## config.mk

```make
export PLATFORM = ihp-sg13g2
export DESIGN_NAME = jump_charger
export DESIGN_NICKNAME = d
export VERILOG_FILES = /design/src/rtl/bottle_pkg.sv /design/src/rtl/charge_prescaler.sv /design/src/rtl/jump_charger.sv
export SDC_FILE = /design/constraint.sdc
export NUM_CORES = 1
export LEC_CHECK = 0
export BUFFER_PORTS_ARGS = -buffer_cell sg13g2_buf_2
export CORE_AREA = 25 25 88 91
export DETAILED_ROUTE_END_ITERATION = 10
export DIE_AREA = 0 0 113 116
export GPL_ROUTABILITY_DRIVEN = 0
export PLACE_DENSITY = 0.67
export RECOVER_POWER = 100
export SLEW_MARGIN = 20
export SYNTH_ARGS = -nofsm -noshare
export SYNTH_HDL_FRONTEND = slang
export SYNTH_HIERARCHICAL = 1
export SYNTH_SLANG_ARGS = --single-unit
```

## constraint.sdc

```tcl
create_clock -name clk -period 1.1 [get_ports clk]
set_input_delay 0.055 -clock clk [delete_from_list [all_inputs] [get_ports clk]]
set_output_delay 0.055 -clock clk [all_outputs]
set_load 0.01 [all_outputs]
```

## src/rtl/bottle_pkg.sv

```systemverilog
// ---------------------------------------------------------------------------
// bottle_pkg
// Shared definitions for the jump path: the default command width, the jump
// charger state type and the distance defaults that the game fsm also uses.
// ---------------------------------------------------------------------------
package bottle_pkg;

  // Default width of jump_dist and of the charge count
  localparam int DEF_DIST_W     = 8;
  // Default number of frame ticks per +1 of charge
  localparam int DEF_CHARGE_DIV = 4;
  // Distance fired for a tap shorter than one charge period
  localparam int DEF_MIN_DIST   = 1;
  // Saturation value of the charge count
  localparam int DEF_MAX_DIST   = 30;

  // Jump charger states, fixed 2-bit encoding
  typedef enum logic [1:0] {
    IDLE   = 2'd0,
    CHARGE = 2'd1,
    FIRE   = 2'd2,
    LOCK   = 2'd3
  } jump_state_t;

endpackage : bottle_pkg

```

## src/rtl/charge_prescaler.sv

```systemverilog
// ---------------------------------------------------------------------------
// charge_prescaler
// Tick-enabled modulo-DIV counter. inc is high in the cycle where an enabled
// count would wrap from DIV-1 back to 0, i.e. once every DIV enabled ticks.
//
// Ports
//   clk    in   system clock
//   clr_n  in   asynchronous active-low reset
//   clear  in   synchronous clear, wins over en
//   en     in   count enable (already qualified with the frame tick)
//   inc    out  wrap pulse, combinational from en and the count
// ---------------------------------------------------------------------------
module charge_prescaler
  import bottle_pkg::*;
#(
  parameter int DIV = DEF_CHARGE_DIV
) (
  input  logic clk,
  input  logic clr_n,
  input  logic clear,
  input  logic en,
  output logic inc
);

  // A DIV of 1 still needs a 1-bit counter; it simply never leaves 0.
  localparam int            CW   = (DIV > 1) ? $clog2(DIV) : 1;
  localparam logic [CW-1:0] LAST = CW'(DIV - 1);
  localparam logic [CW-1:0] ONE  = CW'(1);

  logic [CW-1:0] cnt_r;
  logic          at_last_s;

  assign at_last_s = (cnt_r == LAST);
  assign inc       = en && at_last_s;

  // Prescale counter: clears synchronously, otherwise counts enabled ticks mod DIV
  always_ff @(posedge clk or negedge clr_n) begin
    if (!clr_n) begin
      cnt_r <= '0;
    end else if (clear) begin
      cnt_r <= '0;
    end else if (en) begin
      cnt_r <= at_last_s ? '0 : (cnt_r + ONE);
    end else begin
      cnt_r <= cnt_r;
    end
  end

endmodule : charge_prescaler

```

## src/rtl/jump_charger.sv

```systemverilog
// ---------------------------------------------------------------------------
// jump_charger
// Turns how long the debounced jump button is held into a one-frame jump_dist
// command for the game fsm. All state moves only on frame_tick cycles, so the
// charge rate is tied to the render frame rate rather than to clk.
//
// Ports
//   clk          in   system clock
//   clr_n        in   asynchronous active-low reset
//   frame_tick   in   1-cycle strobe per render frame
//   jump_btn     in   debounced button level, 1 = pressed
//   busy         in   fsm is animating a jump; new presses are ignored
//   restart      in   synchronous clear, overrides every other input
//   jump_dist    out  fired distance, nonzero for one frame, else 0
//   charging     out  1 while charging (decoded from state)
//   charge_lvl   out  live charge count for the display
//   end_of_jump  out  1-cycle pulse on the tick that returns jump_dist to 0
//
// Build option
//   JUMP_AUTOFIRE_EN  when defined, a charge sitting at MAX_DIST fires on the
//                     next tick even if the button is still held; LOCK then
//                     waits for the release before re-arming.
// ---------------------------------------------------------------------------
module jump_charger
  import bottle_pkg::*;
#(
  parameter int DIST_W     = DEF_DIST_W,
  parameter int CHARGE_DIV = DEF_CHARGE_DIV,
  parameter int MIN_DIST   = DEF_MIN_DIST,
  parameter int MAX_DIST   = DEF_MAX_DIST
) (
  input  logic              clk,
  input  logic              clr_n,
  input  logic              frame_tick,
  input  logic              jump_btn,
  input  logic              busy,
  input  logic              restart,
  output logic [DIST_W-1:0] jump_dist,
  output logic              charging,
  output logic [DIST_W-1:0] charge_lvl,
  output logic              end_of_jump
);

  localparam logic [DIST_W-1:0] MIN_V = DIST_W'(MIN_DIST);
  localparam logic [DIST_W-1:0] MAX_V = DIST_W'(MAX_DIST);
  localparam logic [DIST_W-1:0] ONE_V = DIST_W'(1);

  jump_state_t       state_r;
  jump_state_t       state_nxt_s;
  logic [DIST_W-1:0] charge_lvl_r;
  logic [DIST_W-1:0] charge_lvl_nxt_s;
  logic [DIST_W-1:0] jump_dist_r;
  logic [DIST_W-1:0] jump_dist_nxt_s;
  logic              end_of_jump_r;
  logic              end_of_jump_nxt_s;

  logic              presc_clear_s;
  logic              presc_en_s;
  logic              presc_inc_s;

  // The prescaler only runs while charging with the button held; on every
  // other tick it is parked at 0 so a fresh charge always starts clean.
  assign presc_en_s    = frame_tick && (state_r == CHARGE) && jump_btn;
  assign presc_clear_s = restart || (frame_tick && (state_r != CHARGE));

  charge_prescaler #(
    .DIV (CHARGE_DIV)
  ) u_prescaler (
    .clk   (clk),
    .clr_n (clr_n),
    .clear (presc_clear_s),
    .en    (presc_en_s),
    .inc   (presc_inc_s)
  );

  // Next-state and next-output logic; everything holds on non-tick cycles
  always_comb begin
    state_nxt_s       = state_r;
    charge_lvl_nxt_s  = charge_lvl_r;
    jump_dist_nxt_s   = jump_dist_r;
    end_of_jump_nxt_s = 1'b0;

    if (frame_tick) begin
      case (state_r)
        IDLE: begin
          // A press while busy is dropped, not queued.
          if (jump_btn && !busy) begin
            state_nxt_s      = CHARGE;
            charge_lvl_nxt_s = '0;
          end else begin
            state_nxt_s = IDLE;
          end
        end

        CHARGE: begin
          if (!jump_btn) begin
            state_nxt_s     = FIRE;
            jump_dist_nxt_s = (charge_lvl_r == '0) ? MIN_V : charge_lvl_r;
          end
`ifdef JUMP_AUTOFIRE_EN
          else if (charge_lvl_r == MAX_V) begin
            state_nxt_s     = FIRE;
            jump_dist_nxt_s = MAX_V;
          end
`endif
          else if (presc_inc_s) begin
            // Saturate rather than wrap once the ceiling is reached.
            charge_lvl_nxt_s = (charge_lvl_r >= MAX_V) ? MAX_V : (charge_lvl_r + ONE_V);
          end else begin
            charge_lvl_nxt_s = charge_lvl_r;
          end
        end

        FIRE: begin
          state_nxt_s       = LOCK;
          jump_dist_nxt_s   = '0;
          charge_lvl_nxt_s  = '0;
          end_of_jump_nxt_s = 1'b1;
        end

        LOCK: begin
          // Require a seen release so a long hold cannot re-trigger.
          if (!jump_btn && !busy) begin
            state_nxt_s = IDLE;
          end else begin
            state_nxt_s = LOCK;
          end
        end

        default: begin
          state_nxt_s      = IDLE;
          charge_lvl_nxt_s = '0;
          jump_dist_nxt_s  = '0;
        end
      endcase
    end else begin
      state_nxt_s = state_r;
    end
  end

  // State and output registers with async reset and restart as sync clear
  always_ff @(posedge clk or negedge clr_n) begin
    if (!clr_n) begin
      state_r       <= IDLE;
      charge_lvl_r  <= '0;
      jump_dist_r   <= '0;
      end_of_jump_r <= 1'b0;
    end else if (restart) begin
      state_r       <= IDLE;
      charge_lvl_r  <= '0;
      jump_dist_r   <= '0;
      end_of_jump_r <= 1'b0;
    end else begin
      state_r       <= state_nxt_s;
      charge_lvl_r  <= charge_lvl_nxt_s;
      jump_dist_r   <= jump_dist_nxt_s;
      end_of_jump_r <= end_of_jump_nxt_s;
    end
  end

  assign jump_dist   = jump_dist_r;
  assign charge_lvl  = charge_lvl_r;
  assign end_of_jump = end_of_jump_r;
  assign charging    = (state_r == CHARGE);

endmodule : jump_charger

```

After elaboration in Yosys (flattened, before gate mapping)
Cells that the tools add are included.
{ "word_totals": {"elab_cells": 59, "out_inout_bits": 18, "register_bits": 21, "in_bits": 6} }
{ "op_classes": {"n_eq_ne": 9, "reduce_logical": 18, "mux": 24, "n_addsub": 2, "n_lt_le_gt_ge": 1} }
{ "ops": {"columns": ["op", "count"], "rows": [
  ["8-bit two-way mux", 10],
  ["8-bit one-hot mux with 3 select lines", 1],
  ["8-bit one-hot mux with 2 select lines", 1],
  ["2-bit two-way mux", 7],
  ["3-bit inequality test (second input constant)", 3],
  ["8-bit by 1-bit adder with 8-bit output (second input constant)", 1],
  ["8-bit by 5-bit >= comparator with 1-bit output (second input constant)", 1],
  ["8-bit logical NOT", 1],
  ["2-bit one-hot mux with 4 select lines", 1],
  ["2-bit equality test (second input constant)", 3],
  ["1-bit logical AND", 6],
  ["5-bit AND reduction", 1],
  ["1-bit two-way mux", 4],
  ["2-bit nonzero test", 2],
  ["4-bit nonzero test", 1],
  ["3-bit by 2-bit inequality test with 1-bit output (second input constant)", 1],
  ["3-bit AND reduction", 1],
  ["3-bit nonzero test", 1],
  ["2-bit by 1-bit adder with 2-bit output (second input constant)", 1],
  ["2-bit by 1-bit equality test with 1-bit output (second input constant)", 1],
  ["1-bit logical NOT", 2],
  ["2-bit logical NOT", 1],
  ["2-bit by 1-bit inequality test with 1-bit output (second input constant)", 1],
  ["2-bit AND reduction", 1],
  ["1-bit logical OR", 1]
]} }

Logic depth before layout (Yosys ltp)
Gate-level depths: netlist of run 1.
{ "depth": {"word_depth": 9, "mapped_depth": 7, "depth_no_buf": 7} }

Cells and area by module
The synthesis of run 1 kept the hierarchy.
{ "modules_own_cells": {"columns": ["module", "n_inst", "cells_per_inst", "seq_area_each_um2", "area_per_inst_um2"], "rows": [
  ["jump_charger", 1, 87, 636.9, 1386.2],
  ["charge_prescaler", 1, 9, 98.0, 177.8]
]} }

Worst setup path before layout of run 1
Ideal clock, no wire load.
{ "synth_path": {"kind": "register to register", "from": "register state_r[1]", "to": "register charge_lvl_r[1], in the netlist charge_lvl[1]", "slack_ns": -0.084, "required_ns": 0.962, "stages_incl_launch_ff": 8, "setup_ns": 0.138, "arrival_time_ns": 1.046, "synth_period_minus_slack_ns": 1.184, "cell_sequence": "dfrbpq_1 nand2b_2 inv_4 and3_1 and3_1 and4_2 o21ai_1 a221oi_1"} }
{ "synth_between": {"elab_chain_len": 6, "word_cells_on_any_way": 14, "classes_between": "5 x eq/ne; 3 x mux; 6 x reduce/logical"} }
{ "synth_lines": {"columns": ["item", "line", "rtl"], "rows": [
  ["from (decl)", "jump_charger.sv:48", "jump_state_t state_r;"],
  ["from (signal assigned)", "jump_charger.sv:154", "state_r <= state_nxt_s;"],
  ["2-bit by 1-bit equality test with 1-bit output", null, null],
  ["net charging", "jump_charger.sv:39", "output logic charging,"],
  ["1-bit logical AND (2 in series)", "jump_charger.sv:63", "assign presc_en_s = frame_tick && (state_r == CHARGE) && jump_btn;"],
  ["net presc_en_s", "jump_charger.sv:58", "logic presc_en_s;"],
  ["1-bit logical AND", "charge_prescaler.sv:34", "assign inc = en && at_last_s;"],
  ["net presc_inc_s", "jump_charger.sv:59", "logic presc_inc_s;"],
  ["3-bit by 2-bit inequality test with 1-bit output (no source line)", null, null],
  ["5-bit AND reduction (no source line)", null, null],
  ["to (signal assigned)", "jump_charger.sv:155", "charge_lvl_r <= charge_lvl_nxt_s;"],
  ["to (decl)", "jump_charger.sv:50", "logic [DIST_W-1:0] charge_lvl_r;"]
]} }
The timed path passes the listed nets, and every way through them passes these cells. The select of a mux whose other input is x is not followed.
A chain may end at the register's enable or synchronous reset.

Worst setup path in the final report of run 1
{ "layout_path": {"from": "register state_r[1]", "to": "register charge_lvl_r[3], in the netlist charge_lvl[3]"} }
{ "layout_between": {"elab_chain_len": 6, "word_cells_on_any_way": 14, "classes_between": "5 x eq/ne; 3 x mux; 6 x reduce/logical"} }
{ "layout_lines": {"columns": ["item", "line"], "rows": [
  ["2-bit by 1-bit equality test with 1-bit output", "jump_charger.sv:63"],
  ["1-bit logical AND (2 in series)", "jump_charger.sv:63"],
  ["net presc_en_s", "jump_charger.sv:58"],
  ["1-bit logical AND", "charge_prescaler.sv:34"],
  ["net presc_inc_s", "jump_charger.sv:59"],
  ["3-bit by 2-bit inequality test with 1-bit output (no source line)", null],
  ["5-bit AND reduction (no source line)", null]
]} }
The timed path passes the listed nets, and every way through them passes these cells. The select of a mux whose other input is x is not followed.

==> results list, run 1 <==
* Result of the run: finished, violations left
- Violated checks: setup timing
- Sequential element share of the synthesized area: 0.470
* Signal arrival time at the worst endpoint: 1.15 ns
* Starting DRC count in detailed routing: 78
- The initial antenna violation count is 0.
- Sequential cell area in the final layout: 737 sq um
- After legalization and detailed placement, the total HPWL measured 2.47 mm.
* Core Box Area: 0.00401 sq mm
- Tap insertion was completed with 0 tapcells.
- Int Power: ~890 uW
- Post-route non-filler standard cell count: 130
- Worst path depth: 7
* Clock slew seen by the registers of the worst setup and hold paths: roughly 0.050 ns
- In the final layout, the share of cells above drive strength 1 is 0.123.
* Overall power of the completed layout: 1080 uW
- Core utilization of the finished layout: 0.454
* Critical path cell sequence: nand2b_2 -> inv_4 -> and3_1 -> and3_1 -> and4_2 -> o21ai_1 -> a221oi_1
- The cell that appears most often on the critical path is and3_1.
- Setup violations remaining at the end of the flow were counted as 1.
- Count of inserted antenna diode cells: 0
- Power per cell area: 593 mW/mm^2
* Metal2 Routed Length: 1.68 mm
- Total routing resource utilization after global routing: 0.0362
- The first detailed-routing pass took 4 iterations.
- The worst register-to-register path ends at charge_lvl[3].
- The die covers 0.0131 sq mm.
- In this run the remaining antenna-violating nets after routing total 0.
* Post-Synthesis Cell Area: 0.00156 sq mm
* Final clock period utilization by the worst path: 1.00
- The number of clock buffers added by TritonCTS is 5.
- Post-CTS Hold Buffers: 0
* Horizontal extent of the die: about 110 microns
* Worst slew slack as a fraction of its limit: 0.910
* Number of placement rows: 17
- Of the total power, combinational logic draws 0.077.
- In this run, post-CTS repair resized a total of 0 instances.
- Clock buffer depth: 2
- DIE HEIGHT: ~120 microns
* Maximum number of pins on one net before global-route repair: 9
- STA puts the critical path data required time at 1.15 ns.
- The worst-case IR drop observed on VDD is 2820 uV.
* Xor/xnor cell area share of the yosys netlist: 0.00928
* Clock Latency Late Sink: 0.19 ns
- The path with the worst hold slack has its endpoint at end_of_jump.
- The number of pins with negative max-slew slack in the final report was 0.
- Post-detailed-route via-to-cell ratio: just under 6
- Counting distinct cell types in the post-synthesis netlist gives 27.
- Post-Route Skew: ~0.010 ns
- The initial utilization of the core area, before any placement, comes to 0.390.
* Post-CTS Setup Inserts: 0
* Detailed Route WL: 3.19 mm
- Detailed routing inserted a total of slightly below 800 vias.
* Clock root buffer master: buf_2
- The via count of the first global-routing pass is 761.
- Min setup slack post-route: -0.00222 ns
- TritonCTS built the clock tree.
* Hold path startpoint: restart
- Synthesis handed over a netlist of 96 instances.
* Max stage delay on crit path: 0.19 ns
- Mux contribution to synthesized area: 0.0696
- The number of buffers and inverters on the critical path is 1.
- Port Buffer Count: 17
- For this run, design rule violations remaining after detail routing come to 0.
- Of the total power, registers draw 0.691.
* Main combinational cell family by area after synthesis: simple AND/OR/NAND/NOR gates
* Count of placed standard cells including taps: about 120
* Worst R2R Setup Slack: -0.002 ns
* Leakage Power: 0.140 uW
- Kind of cell adding the most delay to the critical path: simple AND/OR/NAND/NOR gates
* Startpoint types: register
- Final #Nets: ~140
* Metal4 wirelength from detailed routing: around 150 microns
* Area growth from synthesis to layout: 16.4%
* Synthesized-area fraction occupied by ao, oa, aoi and oai cells: 0.145
* Post-route minimum period: 1.10 ns
* Post-synthesis sequential element count: 15
* Wire length of the first global-routing pass: between 5 and 6 mm
- Maximum fanout encountered on the critical timing path: 4
- RSZ-0062 raised after global routing: yes
* Detail Route Metal3 WL: about 1.4 mm
- Syn Area/Cell: approximately 16 sq um
- I/O pin count: 24
- Fill cells in the final layout number 259.
- After detailed routing, the average wire length per cell comes to roughly 25 microns.
* Simple-gate area share of the yosys netlist: 0.237
* Worst Tran Pin Value: 0.226 ns
- TritonCTS Sinks: 15
* Kind of path behind the tightest hold check: in2reg
- By startpoint and endpoint, the worst setup path is classified as reg2reg.
* Synth warn: 4
- In this run the number of H-tree levels came out at 2.
- The number of max-fanout violations in the final report is 0.
- Summing all multi-input logic gate instances after layout gives 720 sq um.
- Clock Power Share: 0.232
- The tool flagged a number of max-cap violations equal to 0.
* Critical register-to-register path startpoint: state_r[1]
* Number of stages on the worst hold path: 2
* Beginning of the critical path: state_r[1]
- Global routing finished with a remaining overflow of 0.
- For this run, the top clock speed supported by timing is 907 MHz.
- Crit path max-delay cell type: dfrbpq_2
* Final Hold Fails: 0
- Depth of the worst register-to-register path: 7
- Summed over all nets, the switching power comes to 192 uW.
- Crit. End Element: register
- Switching power as a share of total power: 0.178
## cell type report
class | count | share of cell area
Clock buffer | 7 | 0.0329
Clock inverter | 1 | 0.00299
Inverter | 7 | 0.0239
Multi-Input combinational cell | 66 | 0.396
Sequential cell | 15 | 0.405
Tie cell | 6 | 0.0239
Timing Repair Buffer | 28 | 0.116
## cells in the mapped netlist (all sizes together)
library cell,instances,area (sq um)
dfrbpq,15,735
buf,7,58.1
inv,7,43.5
a21oi,6,65.3
and2,6,54.4
mux2,6,109
nor2,6,43.5
o21ai,6,54.4
a21o,5,63.5
nand2b,5,50.8
nand2,4,32.7
nor2b,4,36.3
nor3,4,36.3
a221oi,3,43.5
nand3,3,27.2
and3,2,25.4
and4,2,30.8
nor4,2,21.8
nand4,1,10.9
tielo,1,7.26
xnor2,1,14.5
## metal layers
layer   part of all wire  track usage
Metal5                 0            0
Metal4             0.045            0
Metal3              0.43       0.0563
Metal2              0.53       0.0921
## worst max-delay path by stage
stage	endpoint	slack (ns)
2_1_floorplan	charge_lvl[1]	-0.03
3_3_place_gp	charge_lvl[1]	0.04
3_5_place_dp	charge_lvl[1]	0.03
4_1_cts	charge_lvl[1]	0.005
5_1_grt	charge_lvl[3]	-0.08
6_report	charge_lvl[3]	-0.002
## power groups by stage
stage	combinational (uW)	clock, uW	sequential [uW]
after floorplan	49.6	0	760
after global placement	80.9	0	758
after detailed placement	83.2	0	758
after CTS	83.6	257	746
after global routing	93.7	292	744
final	82.9	251	746
## sequential cells by signal, indices dropped and copies added, names as in the netlist
signal             flops
charge_lvl             5
end_of_jump            1
jump_dist              5
state_r                2
u_prescaler/cnt_r      2
## metrics by stage
stage,hold slack (ns),instance area [sq um],setup TNS (ns),setup slack [ns]
after CTS,0.0292,1820,0,0.00460
after detailed placement,0.230,1760,0,0.0264
after global placement,0.229,1760,0,0.0443
final,0.0345,1820,-0.00222,-0.00222
after global routing,0.0206,1820,-0.198,-0.0781
after floorplan,0.152,1600,-0.0928,-0.0312
## cells in the final DEF, fill, tap and decap left out, drive strengths merged
master and count:
a21o 5, a21oi 6, a221oi 3, and2 6, and3 2, and4 2, buf 35, dfrbpq 15
inv 8, mux2 6, nand2 4, nand2b 5, nand3 3, nand4 1, nor2 6, nor2b 4
nor3 4, nor4 2, o21ai 6, tielo 6, xnor2 1
## cells by family (layout without fill, tap and decap cells)
logic type,after synthesis,count (layout)
flip-flops,15,15
AND/OR/NAND/NOR,39,39
other,1,6
AO/OA/AOI/OAI,20,20
buffers and inverters,14,43
XOR/XNOR,1,1
multiplexers,6,6
No activity file was read; power rests on OpenSTA's default activity.
==> run 2: changes to the inputs <==
- CAP_MARGIN: unset -> 20
- TNS_END_PERCENT: unset -> 20
==> run 2 against run 1 <==
  * The flow still finishes with violations (setup timing)
  * Clock power decreased by 2%
  * Flip-flop and latch count is the same
  * Cell count is the same
==> results list, run 2 (same netlist as run 1, synthesis figures left out) <==
- The flow ran to the end, but the final reports show violations.
- Violated checks: setup timing
- Depth of the worst register-to-register path: 8 (+1)
- The peak supply drop came to 3750 uV (+33%).
* Area growth from synthesis to layout: 17.9%
* Clock slew seen by the registers of the worst setup and hold paths: 0.06 ns (about the same)
- Total DRC errors in the routed layout: 0 (unchanged)
- Highest-count cells in the layout ignoring fill and taps: buf_1, dfrbpq_1, buf_2, inv_1
- Port Buffer Count: 17 (unchanged)
- The proportion of layout cells with a drive suffix above 1 is 0.146 (+0.0231).
* Starting density of the core: 0.390 (unchanged)
- Worst hold margin: 0.0358 ns (+0.00122 ns)
- The worst setup path is launched from a register.
- The worst clock skew on the final layout is 0.00888 ns (-0.00147 ns).
- The die outline area came to 0.0131 sq mm (unchanged).
- The number of core rows is 17 (unchanged).
* Worst slew slack as a fraction of its limit: 0.907 (-0.00303)
- The detail-routed net length per standard cell is 24.7 microns (+0.47%).
- Post-route minimum period: 1.16 ns (+0.0577 ns)
- Antenna Nets Post-Route: 0 (unchanged)
- Critical path cell sequence: nand2b_2 -> inv_4 -> and3_1 -> and3_1 -> and4_2 -> buf_1 -> o21ai_1 -> a221oi_1
- The H-tree level count is 2 (unchanged).
* Maximum frequency from static timing analysis: 862 MHz (-5.0%)
* Path type of the worst setup path: reg2reg
* Leakage Power: 0.141 uW (+0.23%)
* Min setup slack post-route: -0.0600 ns (-0.0577 ns)
- The half-perimeter wire length after detailed placement was 2.51 mm (+1.3%).
- Max-cap violations: 0 (unchanged)
- TritonCTS built the clock tree.
* Power per cell area: 586 mW/mm^2 (-1.2%)
- Count of inserted antenna diode cells: 0 (unchanged)
- Starting DRC count in detailed routing: 65 (-17%)
- Post-route non-filler standard cell count: 130 (unchanged)
* Number of stages on the worst hold path: 2 (unchanged)
- The TritonCTS sink count is 15 (unchanged).
- The tightest min-delay check is of the in2reg type.
- Most frequent cell on the critical path: and3_1
- On the critical path, the stage with the largest delay is an instance of dfrbpq_2.
- TritonCTS Buffers: 5 (unchanged)
- Horizontal extent of the die: 113 microns (unchanged)
* Clock root buffer master: buf_2
- Maximum fanout encountered on the critical timing path: 4 (unchanged)
- The number of max-fanout violations in the final report came to 0 (unchanged).
* Most common library cell in the layout ignoring fill and taps: buf_1
- The pin count of the biggest net entering global routing is 9 (unchanged).
* Final #Nets: 135 (unchanged)
- Clock buffer depth: 2 (unchanged)
* Total count of max-transition violations in the final report: 0 (unchanged)
- Wire length of the first global-routing pass: 5.01 mm (-0.99%)
* Number of antenna violations at the first check in global routing: 0 (unchanged)
- The highest cell delay on the worst timing path is 0.19 ns (about the same).
- The data arrival time of the worst path is 1.22 ns (+0.07 ns).
* Total routing resource utilization after global routing: 0.0360 (-0.000235)
- The worst setup path is captured at a register.
- The final number of hold-violating endpoints was 0 (unchanged).
- The clock latency reported for the late side of the worst-skew pair was 0.19 ns (about the same).
- CP Data Required Time: 1.16 ns (about the same)
* Detailed Route WL: 3.21 mm (+0.47%)
- Core Box Area: 0.00401 sq mm (unchanged)
* Final clock period utilization by the worst path: 1.05 (+0.0525)
- I/O pin count: 24 (unchanged)
- The count of inserted tapcells is 0 (unchanged).
* Vias: 767 (-0.52%)
* RSZ-0062 raised after global routing: yes
* Vias in the first global route: 752 (-1.2%)
* First-pass iteration count of the detailed router: 4 (unchanged)
- The slew at the pin closest to its max-slew limit is 0.234 ns (+0.00760 ns).
- The total setup violations reported at the end of the flow was 2 (+1).
* Count of placed standard cells including taps: 118 (-0.84%)
* DIE HEIGHT: 116 microns (unchanged)
- The total congestion overflow was 0 (unchanged).
- Post-detailed-route via-to-cell ratio: 5.90 (-0.52%)
[run 2: cell types whose count changed in the layout (fill, tap and decap cells not counted)]
cell,previous run,this run
buf_1,26,24
buf_8,0,1
a21oi_1,4,3
a21oi_2,2,3
buf_2,9,10
[run 2: final timing paths]
check                        startpoint            end  slack, ns
hold reg to reg            jump_dist[2]   jump_dist[2]       0.32
max in group asynchronous         clr_n   jump_dist[2]       0.60
setup / recovery             state_r[1]  charge_lvl[2]      -0.06
setup reg to reg             state_r[1]  charge_lvl[2]      -0.06
min in group asynchronous         clr_n     state_r[1]       0.20
hold / removal                  restart    end_of_jump       0.04
[run 2: metrics by stage]
stage          cell area (sq um)  power [uW]   util  setup slack [ns]  TNS (ns)
4_1_cts                     1810        1090  0.452           -0.0254   -0.0254
6_report                    1840        1080  0.460           -0.0600    -0.102
3_5_place_dp                1750         841  0.436          0.000609         0
2_1_floorplan               1600         810      -           -0.0323    -0.118
3_3_place_gp                1750         837  0.436            0.0414         0
5_1_grt                     1840        1130  0.460            -0.130    -0.361
[run 2: worst max-delay path, delay by kind of cell, from the launching register on]
kind | cells | cell delay, ns
DFF | 1 | 0.19
and+or+nand+nor | 4 | 0.54
AOI/OAI and AO/OA | 2 | 0.18
buffers and inverters | 2 | 0.12
[run 2: report_power, final]
group,internal (uW),switching (uW)
clock network,113,134
registers,743,3.18
logic,34.9,52.0
total,891,189
[run 2: repair_timing]
action / CTS / global route
endpoints found under the setup margin: 1 / 4
setup buffers: 0 / 4
resized for setup: 0 / 3
cloned: 0 / 0
hold buffers: 0 / 0
pin swaps: 0 / 6
[run 2: metal layers]
metal	wire length, microns	share of wire	track usage	up-vias
Metal1	-	-	-	400
Metal4	72	0.022	0.00141	0
Metal3	1360	0.42	0.0521	16
Metal2	1770	0.55	0.0949	351
Metal5	0	0	0	-
[run 2: area by class of cell]
cell class / count / area, sq um
multi-input combinational: 66 / 726
sequential: 15 / 737
tie: 6 / 43.5
clock buffer: 7 / 59.9
clock inverter: 1 / 5.44
timing repair buffer: 28 / 229
fill: 255 / 2170
inverter: 7 / 43.5
==> run 3: changes to the inputs <==
- BUFFER_PORTS_ARGS: -buffer_cell sg13g2_buf_2 -> -buffer_cell sg13g2_buf_1
==> run 3 against run 2 <==
  * Sequential share of layout area up 0.44 points
  * Die area unchanged
  * Fmax is 4.0% higher
  * Register-to-register slack improved by 0.04 ns
  * First-iteration DRC count down 22%
  * Flip-flop and latch count stayed put
  * Worst setup slack improved by 0.045 ns
  * Routed wire length fell by 3.1%
  * Sequential power about the same
  * Critical path type unchanged
  * Clock power about the same
  * The flow still finishes with violations (setup timing)
  * Cell count is the same
  * Clock skew is 0.0031 ns higher
==> results list, run 3 (same netlist as run 1, synthesis figures left out) <==
- The flow ran to the end, but the final reports show violations.
- The final reports fail on setup timing.
- Total count of max-transition violations in the final report: 0 (unchanged)
- The detailed router's first-iteration violation count is 51 (-22%).
- The number of iterations in the first detailed-routing pass is 4 (unchanged).
- The design internal power came to 887 uW (-0.50%).
- Vias in the first global route: 790 (+5.1%)
- Power per cell area: 589 mW/mm^2 (+0.59%)
- The slew at the pin closest to its max-slew limit came to 0.200 ns (-0.0335 ns).
- The x dimension of the die was 113 microns (unchanged).
* Min setup slack post-route: -0.0152 ns (+0.0448 ns)
- Final Hold Fails: 0 (unchanged)
* Crit path max-delay cell type: dfrbpq_2
* Area growth from synthesis to layout: 16.6%
* Post-placement setup slack: 0.0205 ns (+0.0199 ns)
- The data arrival time of the worst path was 1.16 ns (-0.06 ns).
- The detail-routed net length per standard cell was 23.9 microns (-3.1%).
- The pin count of the biggest net entering global routing was 9 (unchanged).
- The via count was 752 (-2.0%).
- The critical path starts at state_r[1].
- The total net switching power was 188 uW (-0.50%).
* CP Data Required Time: 1.14 ns (-0.02 ns)
- Max stage delay on crit path: 0.19 ns (about the same)
* Clock Latency Late Sink: 0.19 ns (about the same)
- Switching power as a share of total power: 0.175 (about the same)
- Wire length of the first global-routing pass: 5.05 mm (+0.86%)
- The total power of the final layout is 1070 uW (-0.50%).
- The peak supply drop was 3590 uV (-4.3%).
* Max-fanout violation count: 0 (unchanged)
- The effective utilization at floorplan is 0.390 (unchanged).
- Hold path startpoint: busy
- The routed wire length is 3.11 mm (-3.1%).
* Clock buffer depth: 2 (unchanged)
- Total routing resource utilization after global routing: 0.0364 (+0.000391)
* Most common library cell in the layout ignoring fill and taps: buf_1
- The antenna cell count came to 0 (unchanged).
* Final number of setup-violating endpoints: 1 (-1)
- The number of hold buffers added after cts is 0 (unchanged).
* Post-route minimum period: 1.12 ns (-0.0448 ns)
- The detail-routed via count per cell was 5.78 (-2.0%).
- Maximum frequency from static timing analysis: 897 MHz (+4.0%)
- Path type of the worst setup path: reg2reg
- The number of antenna-violating nets in the routed design is 0 (unchanged).
- The top-level port count came to 24 (unchanged).
- Part of the power in combinational logic: 0.075 (-0.006)
- The worst setup path is launched from a register.
- The library cells used most frequently in the layout, excluding fill and tap cells, are buf_1, dfrbpq_1, inv_1.
- The number of violations of the max-capacitance limit was 0 (unchanged).
* Critical register-to-register path startpoint: state_r[1]
- The H-tree level count was 2 (unchanged).
* Crit. End Element: register
* Final #Nets: 135 (unchanged)
- Well-tap cell count: 0 (unchanged)
* RSZ-0062 raised after global routing: yes
- Worst slew slack as a fraction of its limit: 0.920 (+0.0134)
- Maximum fanout encountered on the critical timing path: 4 (unchanged)
* Leakage Power: 0.138 uW (-1.6%)
- The sequential share of power was 0.694 (+0.003).
- DIE HEIGHT: 116 microns (unchanged)
* Clock root buffer master: buf_2
- Clock slew seen by the registers of the worst setup and hold paths: 0.05 ns (about the same)
* TritonCTS Sinks: 15 (unchanged)
* Port Buffer Count: 17 (unchanged)
- TritonCTS built the clock tree.
* Total DRC errors in the routed layout: 0 (unchanged)
* Remaining global-route overflow: 0 (unchanged)
- The number of core rows came to 17 (unchanged).
* Post-Route Skew: 0.0120 ns (+0.00307 ns)
* Detailed placement HPWL: 2.50 mm (-0.38%)
- The proportion of layout cells with a drive suffix above 1 was 0.115 (-0.0308).
- The die outline area was 0.0131 sq mm (unchanged).
- The initial antenna violation count came to 0 (unchanged).
- Final-layout fill cell count: 271 (+6.3%)
* TritonCTS Buffers: 5 (unchanged)
- The core outline area came to 0.00401 sq mm (unchanged).
- The path class of the tightest hold or removal check is in2reg.
- Clock Power Share: 0.230 (+0.002)
- Final clock period utilization by the worst path: 1.01 (-0.0407)
- The critical path goes through nand2b_2 -> inv_4 -> and3_1 -> and3_1 -> and4_2 -> o21ai_1 -> a221oi_1.
- The cell that appears most often on the critical path is and3_1.
[run 3: cell types whose count changed in the layout (fill, tap and decap cells not counted)]
cell	delta
buf_2	-4
nand2_2	+1
nand2_1	-1
buf_1	+5
buf_8	-1
[run 3: routing by layer]
| metal | wire (microns) | GRT usage | vias to the layer above | part of all wire |
|---|---|---|---|---|
| Metal3 | 1360 | 0.0580 | 12 | 0.44 |
| Metal5 | 0 | 0 | - | 0 |
| Metal4 | 57 | 0 | 0 | 0.018 |
| Metal2 | 1690 | 0.0907 | 338 | 0.54 |
| Metal1 | - | - | 402 | - |
[run 3: power groups by stage]
stage	logic, uW	clock network [uW]	registers, uW
6_report	81.0	247	746
2_1_floorplan	49.6	0	760
5_1_grt	91.3	294	744
3_3_place_gp	78.9	0	758
4_1_cts	80.7	257	746
3_5_place_dp	80.3	0	758
[run 3: area by class of cell]
type	instances	area [sq um]	share of cell area
timing repair buffer	28	205	0.112
multi-input combinational	66	729	0.400
tie	6	43.5	0.0239
sequential	15	737	0.404
clock buffer	7	59.9	0.0328
clock inverter	1	5.44	0.00299
inverter	7	43.5	0.0239
[run 3: critical path, delay by kind of cell (launching register included)]
family / cells / cell delay (ns)
buf+inv: 1 / 0.03
compound gates: 2 / 0.21
flops: 1 / 0.19
simple gates: 4 / 0.54
[run 3: repair_timing]
action	in CTS	in global routing
gates cloned	0	0
pin swaps	0	1
resized for setup	0	2
setup buffers	0	1
setup endpoints to repair	1	5
[run 3: through the flow]
| step | utilization | hold slack [ns] | instances | cell area [sq um] | setup TNS [ns] |
|---|---|---|---|---|---|
| CTS | 0.451 | 0.0923 | 129 | 1810 | -0.00886 |
| global placement | 0.434 | 0.293 | 121 | 1740 | 0 |
| global route | 0.455 | 0.0832 | 130 | 1820 | -0.304 |
| floorplan | - | 0.152 | 101 | 1600 | -0.118 |
| finish | 0.455 | 0.101 | 130 | 1820 | -0.0152 |
| detailed placement | 0.434 | 0.293 | 121 | 1740 | 0 |
[run 3: worst paths after layout]
kind,endpoint,slack [ns],cells after the start
worst max-delay path,charge_lvl[1],-0.02,7
worst min-delay path,state_r[0],0.10,3
worst max register to register,charge_lvl[1],-0.02,7
worst min register to register,jump_dist[4],0.32,1
max in group asynchronous,charge_lvl[1],0.70,2
min in group asynchronous,charge_lvl[0],0.12,1
